===== src/rtl/ms_alu_sequencer.sv =====
// Control sequencer for the shared-bus register file / ALU datapath.
// Optional illegal-opcode trap flag enabled by defining MS_SEQ_ILLEGAL_TRAP_EN.
module ms_alu_sequencer #(
  parameter int IW  = 10,
  parameter int RSW = 2
) (
  input  logic                CLKb,
  input  logic                Clear,
  input  logic                Run,
  input  logic [IW-1:0]       INSTR,
  output logic [2**RSW-1:0]   Rin,
  output logic [2**RSW-1:0]   Rout,
  output logic                Extern,
  output logic                Ain,
  output logic                Gin,
  output logic                Gout,
  output logic [2:0]          ALUControl,
  output logic                Busy,
  output logic                Done,
  output logic                Err
);

  // state | meaning
  // IDLE  | waiting for Run, all controls low
  // T1    | first control step of the captured instruction
  // T2    | second step (INV write-back, binary-op compute)
  // T3    | binary-op write-back from G
  typedef enum logic [1:0] {S_IDLE, S_T1, S_T2, S_T3} state_t;

  localparam int NREG = 2**RSW;

  state_t          state;
  logic [IW-1:0]   ir;
  logic [3:0]      op;
  logic [RSW-1:0]  rx, ry;
  logic [NREG-1:0] dx, dy;
  logic            is_load, is_copy, is_inv, is_bin, is_ill;
  logic [2:0]      alu_op;
  logic            unused_ir;

  assign op = ir[IW-1 -: 4];
  assign rx = ir[IW-5 -: RSW];
  assign ry = ir[IW-5-RSW -: RSW];
  assign dx = {{(NREG-1){1'b0}}, 1'b1} << rx;
  assign dy = {{(NREG-1){1'b0}}, 1'b1} << ry;
  // low instruction bits carry no meaning but are still captured whole
  assign unused_ir = ^ir;

  assign is_ill  = op[3];
  assign is_load = (op == 4'b0000);
  assign is_copy = (op == 4'b0001);
  assign is_inv  = (op == 4'b0100);

  always_comb begin
    is_bin = 1'b1;
    alu_op = 3'b000;
    case (op)
      4'b0010: alu_op = 3'b000;
      4'b0011: alu_op = 3'b001;
      4'b0101: alu_op = 3'b011;
      4'b0110: alu_op = 3'b100;
      4'b0111: alu_op = 3'b101;
      default: is_bin = 1'b0;
    endcase
  end

  always_ff @(posedge CLKb) begin
    if (Clear) begin
      state <= S_IDLE;
      ir    <= '0;
    end else begin
      case (state)
        S_IDLE: if (Run) begin
          ir    <= INSTR;
          state <= S_T1;
        end
        S_T1:    state <= (is_inv || is_bin) ? S_T2 : S_IDLE;
        S_T2:    state <= is_bin ? S_T3 : S_IDLE;
        S_T3:    state <= S_IDLE;
        default: state <= S_IDLE;
      endcase
    end
  end

  always_comb begin
    Rin        = '0;
    Rout       = '0;
    Extern     = 1'b0;
    Ain        = 1'b0;
    Gin        = 1'b0;
    Gout       = 1'b0;
    ALUControl = 3'b000;
    Done       = 1'b0;
    Err        = 1'b0;
    case (state)
      S_T1: begin
        if (is_load) begin
          Extern = 1'b1;
          Rin    = dx;
          Done   = 1'b1;
        end else if (is_copy) begin
          Rout = dy;
          Rin  = dx;
          Done = 1'b1;
        end else if (is_inv) begin
          Rout       = dy;
          Gin        = 1'b1;
          ALUControl = 3'b010;
        end else if (is_bin) begin
          Rout = dx;
          Ain  = 1'b1;
        end else begin
          Done = 1'b1;
`ifdef MS_SEQ_ILLEGAL_TRAP_EN
          Err  = is_ill;
`else
          Err  = 1'b0;
`endif
        end
      end
      S_T2: begin
        if (is_inv) begin
          Gout = 1'b1;
          Rin  = dx;
          Done = 1'b1;
        end else if (is_bin) begin
          Rout       = dy;
          Gin        = 1'b1;
          ALUControl = alu_op;
        end
      end
      S_T3: begin
        Gout = 1'b1;
        Rin  = dx;
        Done = 1'b1;
      end
      default: ;
    endcase
  end

  assign Busy = (state != S_IDLE);

endmodule


===== config.mk =====
export PLATFORM = ihp-sg13g2
export DESIGN_NAME = ms_alu_sequencer
export DESIGN_NICKNAME = d
export VERILOG_FILES = /design/src/rtl/ms_alu_sequencer.sv
export SDC_FILE = /design/constraint.sdc
export NUM_CORES = 1
export LEC_CHECK = 0
export BUFFER_PORTS_ARGS = -buffer_cell sg13g2_buf_2
export CAP_MARGIN = 20
export CORE_MARGIN = 20
export CORE_UTILIZATION = 36
export DETAILED_ROUTE_END_ITERATION = 6
export GPL_ROUTABILITY_DRIVEN = 0
export GPL_TIMING_DRIVEN = 0
export PLACE_DENSITY = 0.66
export SLEW_MARGIN = 20
export SYNTH_ARGS = -nofsm -noshare
export SYNTH_HDL_FRONTEND = slang
export SYNTH_SLANG_ARGS = --single-unit

===== constraint.sdc =====
create_clock -name CLKb -period 1.25 [get_ports CLKb]
set_input_delay 0.0625 -clock CLKb [delete_from_list [all_inputs] [get_ports CLKb]]
set_output_delay 0.0625 -clock CLKb [all_outputs]
set_load 0.005 [all_outputs]

# Word-level counts from Yosys, hierarchy flattened
# Cells that the tools add are included.
# W data, S select, Z words.
[word_totals]
regBits = 12
input_bits = 13
out_inout_bits = 18
wordCells = 61
[classes]
eq_ne = 11
shift = 2
mux = 40
n_reduce_logical = 6
[ops]
columns = ["cell", "count"]
rows = [
  ["$mux W4", 9],
  ["$eq A4 B3 Y1 const B", 4],
  ["$mux W1", 15],
  ["$mux W2", 6],
  ["$pmux W3 S4", 1],
  ["$pmux W4 S3", 1],
  ["$eq A4 B2 Y1 const B", 2],
  ["$pmux W2 S4", 1],
  ["$pmux W4 S2", 1],
  ["$shl A1 B2 Y4 const A", 2],
  ["$mux W3", 2],
  ["$pmux W3 S2", 1],
  ["$reduce_or A5 Y1", 1],
  ["$eq A2 B2 Y1 const B", 2],
  ["$eq A4 B1 Y1 const B", 1],
  ["$logic_not A4 Y1", 1],
  ["$pmux W1 S2", 2],
  ["$pmux W1 S3", 1],
  ["$eq A2 B1 Y1 const B", 1],
  ["$logic_not A2 Y1", 1],
  ["$ne A2 B2 Y1 const B", 1],
  ["$reduce_and A2 Y1", 1],
  ["$reduce_bool A2 Y1", 1],
  ["$logic_or A1 B1 Y1", 1],
]

# Logic depth before layout (Yosys ltp)
# Gate-level depths: netlist (run 1).
[logic_depth]
depth_word = 8
depth_mapped = 6
depth_no_buf = 4

# Worst setup path after synthesis (run 1)
# OpenSTA, ideal clock, no wires.
[synth_timing]
path_kind = "reg-to-reg"
startpoint = "register state[0]"
endpoint = "register state[1]"
setup_ns = 0.138
arrival_ns = 0.731
required_ns = 1.112
path_slack_ns = 0.381
path_stages_with_launch = 6
path_buffers = 1
synth_period_minus_slack_ns = 0.869
path_cell_list = "dfrbpq_1 buf_8 nor2b_1 nand3_1 a21o_1 a221oi_1"
[synth_between]
elab_chain_cells = 2
elab_cells_between_ends = 6
cone_classes = "4 x eq/ne; 1 x mux; 1 x reduce/logical"
[synth_lines]
columns = ["item", "line_no", "rtl"]
rows = [
  ["start, declared", "32", "state_t state;"],
  ["start signal, assigned", "77", "S_T1: state <= (is_inv || is_bin) ? S_T2 : S_IDLE;"],
  ["start signal, assigned", "78", "S_T2: state <= is_bin ? S_T3 : S_IDLE;"],
  ["$eq A2 B2 Y1, or another cell as far along", "72", "case (state)"],
  ["$pmux W2 S4 or $ne A2 B2 Y1 (tied branches)", "n/a", ""],
]
# Several ways; a longest one is shown, not always the timed one.
# A chain may end at the register's enable or synchronous reset.

# Worst setup path in the final report (run 1)
[layout_timing]
startpoint = "register ir[9]"
endpoint = "output port Rout[2]"
[layout_between]
elab_chain_cells = 8
elab_cells_between_ends = 17
cone_classes = "7 x eq/ne; 8 x mux; 2 x reduce/logical"
[layout_lines]
columns = ["item", "line_no", "rtl"]
rows = [
  ["start, declared", "33", "logic [IW-1:0] ir;"],
  ["start signal, assigned", "70", "ir <= '0;"],
  ["start signal, assigned", "74", "ir <= INSTR;"],
  ["$eq A4 B3 Y1 or $eq A4 B2 Y1 (tied branches)", "57", "case (op)"],
  ["$reduce_or A5 Y1 (no line)", "n/a", ""],
  ["$mux W1", "57", ""],
  ["$mux W4", "109", "end else if (is_bin) begin"],
  ["$mux W4", "105", "end else if (is_inv) begin"],
  ["$mux W4", "101", "end else if (is_copy) begin"],
  ["$mux W4", "97", "if (is_load) begin"],
  ["$pmux W4 S2 *", "95", "case (state)"],
  ["end, declared", "12", "output logic [2**RSW-1:0] Rout,"],
]
# Mark *: on every way between the ends. The rest lies on a longest branch, timed or not.

==> parameters.txt, run 1 <==
Parameter                              Value

Run status
  Result of the run ... complete, no violations

Cells and area
  Diode count ... 0
  Fill count ... 252
  Final net count ... 183
  Fin cells ... 168
  Ratio of cells with drive above 1 in the final layout ... 0.286
  Sequential Area ... 494 um^2
  Synthesis-to-layout area growth ... 35.1%
  Area of all placed cells without fillers ... 1950 um^2
  Area occupied by multi-input gates ... 767 um^2

Synthesis
  Share of the synthesized area in the top cell type ... 0.339
  Gate Count Post-Synth ... 114
  Number of warnings reported in the yosys synthesis log ... 1
  Synth area leaders ... dfrbpq_1 34%, nand2_1 10%, a21oi_1 6.9%
  Library cell with the largest summed area after synthesis ... dfrbpq_1
  Seq/Total Area, Yosys ... 0.339
  Most common flop cell mapped by yosys ... dfrbpq_1
  Distinct cell type count of the synthesized netlist ... 29
  Count of state elements after synthesis ... 10
  Syn avg cell area ... 12.7 um^2
  Post-synth top cells ... 20 x nand2_1, 12 x inv_1, 11 x a21oi_1, 10 x dfrbpq_1, 9 x o21ai_1
  Cell area after synthesis ... 1440 um^2
  Most instantiated library cell after synthesis ... nand2_1

Floorplanning
  Height of the die ... 103 um
  Starting density of the core ... 0.380
  Placeable core region ... 3800 um^2
  Die X-Extent ... 103 um
  Die footprint ... 10,700 um^2
  Taps Inserted ... 0
  Top-level port count ... 31
  Number of core rows ... 16

Routing
  Post-detailed-route via-to-cell ratio ... 5.13
  Uppermost routed layer ... Metal4
  Routed wl Metal3 ... 1.30 mm
  Routed wire length ... 3.44 mm
  Number of vias in the routed layout ... 861
  Initial DRC count ... 52
  Wire length the detailed router placed on Metal2 ... 2.09 mm
  Total length of routed Metal4 wires ... 44 um
  Routed len/inst ... 20.5 um
  1st-pass router iterations ... 4
  DRC Markers ... 0
  Remaining antenna violation count ... 0

Worst setup path
  Most common cell on crit path ... buf_2
  Startpoint type of the worst setup path ... flip-flop
  Longest individual stage delay on the worst path ... 0.19 ns
  Crit path required time ... 1.19 ns
  Sequence of cells on the critical path ... buf_1 > buf_2 > inv_1 > a221oi_1 > buf_2 > o21ai_1 > buf_2
  Arrival time at the worst endpoint ... 1.13 ns
  CP Capture Type ... output pin
  Depth of the worst register-to-register path ... 8
  Cell type group with the largest total delay on the critical path ... buffers and inverters
  Number of stages on the worst setup path ... 7
  Type of the setup path with the least slack ... flip-flop to output pin
  Number of buffer and inverter stages on the critical path ... 5
  Library cell contributing the largest single delay on the critical path ... dfrbpq_1
  Worst-path fanout max ... 8

Timing
  RSZ-0062 raised after global routing ... yes
  Setup Total Neg Slack ... 0 ns
  Headroom to the max-slew limit ... 0.921
  Count of endpoints failing setup in the final report ... 0
  Actual slew at the worst max-slew pin ... 0.199 ns
  Clock Skew ... 0.00409 ns
  Highest clock rate ... 0.837 GHz
  Final Hold Viols ... 0
  Final critical-path share of the clock period ... 0.956
  Number of max-fanout violations in the final report ... 0
  Final critical-path required period ... 1.19 ns
  Slew Limit Fails ... 0

Pwr
  P_int ... 0.564 mW
  Net switching component of the power ... 0.147 mW
  Power per standard cell area ... 365 nW/um^2
  PnR Total Power ... 0.711 mW
  Combinational cell fraction of total power ... 0.188
  Clock Power Share ... 0.166
  Highest ir drop seen on vdd ... 3180 uV
  Sequential fraction of design power ... 0.647
  Switching share of total power ... 0.207
  Static leakage power ... 121 nW

Place
  Count of input and output buffers ... 26
  Placed instance area ... 1800 um^2
  Detail Placement HPWL ... 2.70 mm
  Post-Place Cells ... 156

Min path
  Cell count of the worst hold path ... 2
  Min-delay worst type ... input port to flip-flop

GRT
  Total grt overflow ... 0
  Largest net degree at the start of global routing ... 9
  Via count of the first global-routing pass ... 822
  Number of antenna violations at the first check in global routing ... 0
  Overall global routing resource usage ... 0.0432
  Global-route wire length before repair ... 5.08 mm

Clock tree
  Number of levels the H-tree was split into ... 1
  Clock latency on the worst-skew pair ... 0.16 ns
  Number of buffers added by the clock tree synthesis step ... 3
  Number of clock sinks seen by CTS ... 10
  TritonCTS clock tree ... built
  Cts-stage hold buffer count ... 0
  Clock slew at reported path FFs ... 0.06 ns
  Root buffer cell ... buf_2
  Bufs on Longest Clock Path ... 2

Run
  Maxcap violations ... 0
## what timing repair did
item                                    4_1_cts  5_1_grt
endpoints found under the setup margin        9        8
setup buffers                                 3        7
pin swaps                                     2        6
cloned                                        0        0
resized for setup                             7       11
## state kept, by name, summed over array words and instances, names as in the netlist
register	count
ir	8
state	2
## power groups by stage
| stage | Sequential [mW] | Combinational [mW] | Clock (mW) |
|---|---|---|---|
| after floorplan | 0.465 | 0.0739 | 0 |
| after global placement | 0.468 | 0.105 | 0 |
| after detailed placement | 0.467 | 0.115 | 0 |
| after CTS | 0.460 | 0.119 | 0.122 |
| after global routing | 0.460 | 0.147 | 0.135 |
| final | 0.460 | 0.134 | 0.118 |
## final timing paths
check | end | from | slack [ns]
worst max-delay path | Rout[2] | ir[9] | 0.06
worst min-delay path | state[1] | Clear | 0.06
worst max register to register | state[1] | ir[7] | 0.15
worst min register to register | ir[3] | ir[3] | 0.36
## layer usage
layer   GRT usage  vias to the layer above
Metal5          0                        -
Metal4          0                        0
Metal3     0.0590                       11
Metal2      0.122                      369
Metal1          -                      481
## area by class of cell
type,instances,area share
clock buffer,3,0.0140
inverter,12,0.0335
sequential,10,0.253
buffer,7,0.0428
tie,11,0.0409
multi-input combinational,82,0.393
timing repair buffer,43,0.222
## cells in the final DEF, fill, tap and decap left out, types with 4 or more instances in the layout
master,count
buf_2,33
nand2_1,20
buf_1,13
inv_1,12
a21oi_1,10
tiehi,10
o21ai_1,9
dfrbpq_1,8
nor2_1,7
nor3_1,7
buf_4,4
nand3_1,4
nand2b_1,4
## metrics by stage
stage | util | hold WS, ns | setup WS [ns]
finish | 0.513 | 0.0577 | 0.0555
global route | 0.513 | 0.0597 | -0.0106
CTS | 0.493 | 0.0562 | 0.00157
detailed placement | 0.472 | 0.236 | -0.0119
global placement | 0.459 | 0.235 | 0.219
floorplan | - | 0.168 | 0.381
## cells by family after synthesis
| logic type | count (synthesis) | share of synthesized area |
|---|---|---|
| and+or+nand+nor | 57 | 0.347 |
| AOI/OAI and AO/OA | 25 | 0.170 |
| buffers and inverters | 20 | 0.134 |
| DFF | 10 | 0.339 |
| other | 2 | 0.0101 |
Note: power is estimated with default switching activity, not from simulation.
==> inputs of run 2 (changes only) <==
CTS_CLUSTER_SIZE = 7   (was unset)
clock period = 1.1 ns   (was 1.25 ns; I/O delays follow)
==> run 2 against run 1 <==
  * The flow now finishes with violations (negative setup slack)
  * Worst setup slack worse by 0.14 ns
  * Sequential share of layout area down 1.2 points
  * Clock skew up 0.0036 ns
  * Power up 17%
  * Cell area up 5.6%
  * Global-route usage up 0.37 points
  * Die area unchanged
  * Critical path depth unchanged
  * Count of clock-buffer cells in the layout unchanged
  * Via count up 5.9%
  * Register-to-register slack worse by 0.09 ns
==> parameters.txt, run 2 (synthesis results as in run 1) <==
Parameter                              Value

Floorplanning
  Taps Inserted ... 0 (unchanged)
  Starting density of the core ... 0.380 (unchanged)
  Die X-Extent ... 103 um (unchanged)
  Placeable core region ... 3800 um^2 (unchanged)
  Number of core rows ... 16 (unchanged)
  Top-level port count ... 31 (unchanged)
  Die footprint ... 10,700 um^2 (unchanged)
  Height of the die ... 103 um (unchanged)

Timing
  Setup Total Neg Slack ... -0.238 ns (-0.238 ns)
  Final Hold Viols ... 0 (unchanged)
  Clock Skew ... 0.00768 ns (+0.00360 ns)
  Hold Worst Slack ... 0.0511 ns (-0.00667 ns)
  Count of endpoints failing setup in the final report ... 4 (+4)
  Final critical-path share of the clock period ... 1.07
  Smallest setup slack after layout ... -0.0805 ns (-0.136 ns)
  Actual slew at the worst max-slew pin ... 0.207 ns (+0.00808 ns)
  Final critical-path required period ... 1.18 ns
  Slew Limit Fails ... 0 (unchanged)
  Headroom to the max-slew limit ... 0.918 (-0.00322)
  Highest clock rate ... 0.847 GHz
  RSZ-0062 raised after global routing ... yes
  Number of max-fanout violations in the final report ... 0 (unchanged)

Place
  Detail Placement HPWL ... 2.70 mm (unchanged)
  Placed instance area ... 1800 um^2 (unchanged)
  Count of input and output buffers ... 26 (unchanged)

Routing
  Initial DRC count ... 56 (+7.7%)
  1st-pass router iterations ... 4 (unchanged)
  DRC Markers ... 0 (unchanged)
  Routed wire length ... 3.65 mm (+6.3%)
  Remaining antenna violation count ... 0 (unchanged)
  Routed len/inst ... 21.0 um (+2.6%)
  Number of vias in the routed layout ... 912 (+5.9%)
  Post-detailed-route via-to-cell ratio ... 5.24 (+2.3%)

Pwr
  Power per standard cell area ... 403 nW/um^2 (+11%)
  Static leakage power ... 117 nW (-3.2%)
  Highest ir drop seen on vdd ... 2920 uV (-8.1%)

Clock tree
  Bufs on Longest Clock Path ... 2 (unchanged)
  TritonCTS clock tree ... built
  Number of clock sinks seen by CTS ... 10 (unchanged)
  Number of buffers added by the clock tree synthesis step ... 3 (unchanged)
  Number of levels the H-tree was split into ... 1 (unchanged)
  Root buffer cell ... buf_2
  Clock slew at reported path FFs ... 0.07 ns (about the same)
  Cts-stage hold buffer count ... 0 (unchanged)
  Clock latency on the worst-skew pair ... 0.16 ns (about the same)

GRT
  Overall global routing resource usage ... 0.0469 (+0.00372)
  Via count of the first global-routing pass ... 874 (+6.3%)
  Number of antenna violations at the first check in global routing ... 0 (unchanged)
  Total grt overflow ... 0 (unchanged)
  Largest net degree at the start of global routing ... 9 (unchanged)
  Global-route wire length before repair ... 5.50 mm (+8.2%)

Min path
  Min-delay worst type ... input port to flip-flop

Run status
  Violated checks ... negative setup slack
  Result of the run ... finished, violations left

Run
  Maxcap violations ... 0 (unchanged)

Cells and area
  Area of all placed cells without fillers ... 2060 um^2 (+5.6%)
  Max reg flops ... 8 (unchanged)
  Synthesis-to-layout area growth ... 42.6%
  Ratio of cells with drive above 1 in the final layout ... 0.322 (+0.0361)
  Register name with the most flops ... ir
  Final net count ... 189 (+3.3%)
  Fill count ... 241 (-4.4%)
  Final Core Density ... 0.542 (+0.0286)
  Leading cell type in the layout, fill and taps excluded ... buf_2
  Most used cells in the layout excluding fill and tap cells ... 33 x buf_2, 19 x nand2_1, 19 x buf_1
  Diode count ... 0 (unchanged)
  Largest registers ... ir (8), state (2)

Worst setup path
  Type of the setup path with the least slack ... flip-flop to output pin
  Crit path required time ... 1.04 ns (-0.15 ns)
  CP Capture Type ... output pin
  Startpoint type of the worst setup path ... flip-flop
  Arrival time at the worst endpoint ... 1.13 ns (about the same)
  Worst-path fanout max ... 7 (-1)
-- run 2: changes by cell type in the layout (fill, tap and decap cells not counted), moves of 2 or more --
cell,change
nor2_2,+2
nor3_2,+3
nor2_1,-2
buf_1,+6
nor3_1,-3
buf_4,-3
buf_8,+3
-- run 2: cell type report --
type,instances,area [um^2],area share
inverters,12,65.3,0.0317
multi-input cells,82,804,0.390
tie cells,11,79.8,0.0388
clock buffers,3,27.2,0.0132
flip-flops and latches,10,495,0.241
repair buffers,50,517,0.251
plain buffers,6,70.8,0.0344
-- run 2: routing by layer --
| metal | up-vias | share of wire | track usage | wire (um) |
|---|---|---|---|---|
| Metal1 | 494 | - | - | - |
| Metal2 | 394 | 0.59 | 0.137 | 2170 |
| Metal3 | 24 | 0.38 | 0.0614 | 1390 |
| Metal4 | 0 | 0.025 | 0 | 91 |
| Metal5 | - | 0 | 0 | 0 |
-- run 2: power breakdown --
group,switching (mW),internal [mW]
clock network,0.0796,0.0545
registers,0.0125,0.513
logic,0.0841,0.0872
-- run 2: final timing paths --
| kind | from | end | slack, ns | cells past startpoint |
|---|---|---|---|---|
| setup reg to reg | state[0] | state[1] | 0.06 | 7 |
| setup / recovery | state[0] | Rout[2] | -0.08 | 7 |
| hold reg to reg | ir[3] | ir[3] | 0.36 | 2 |
| hold / removal | Clear | state[1] | 0.05 | 2 |
-- run 2: per-stage QoR --
stage	instances	total power, mW	setup WS [ns]
after floorplan	123	0.613	0.231
after global placement	149	0.651	0.0762
after detailed placement	156	0.661	-0.154
after CTS	168	0.816	-0.0226
after global routing	174	0.867	-0.146
final	174	0.831	-0.0805
-- run 2: critical path: stages (launching register included) --
cell      delay (ns)
dfrbpq_2        0.23
buf_16          0.09
nand2b_2        0.08
o21ai_1         0.13
a221oi_1        0.11
buf_2           0.12
o21ai_1         0.11
buf_2           0.10
-- run 2: what timing repair did --
| action | in CTS | in global routing |
|---|---|---|
| endpoints found under the setup margin | 22 | 18 |
| pin swaps | 9 | 9 |
| gates resized for setup | 24 | 11 |
| setup buffers | 11 | 8 |
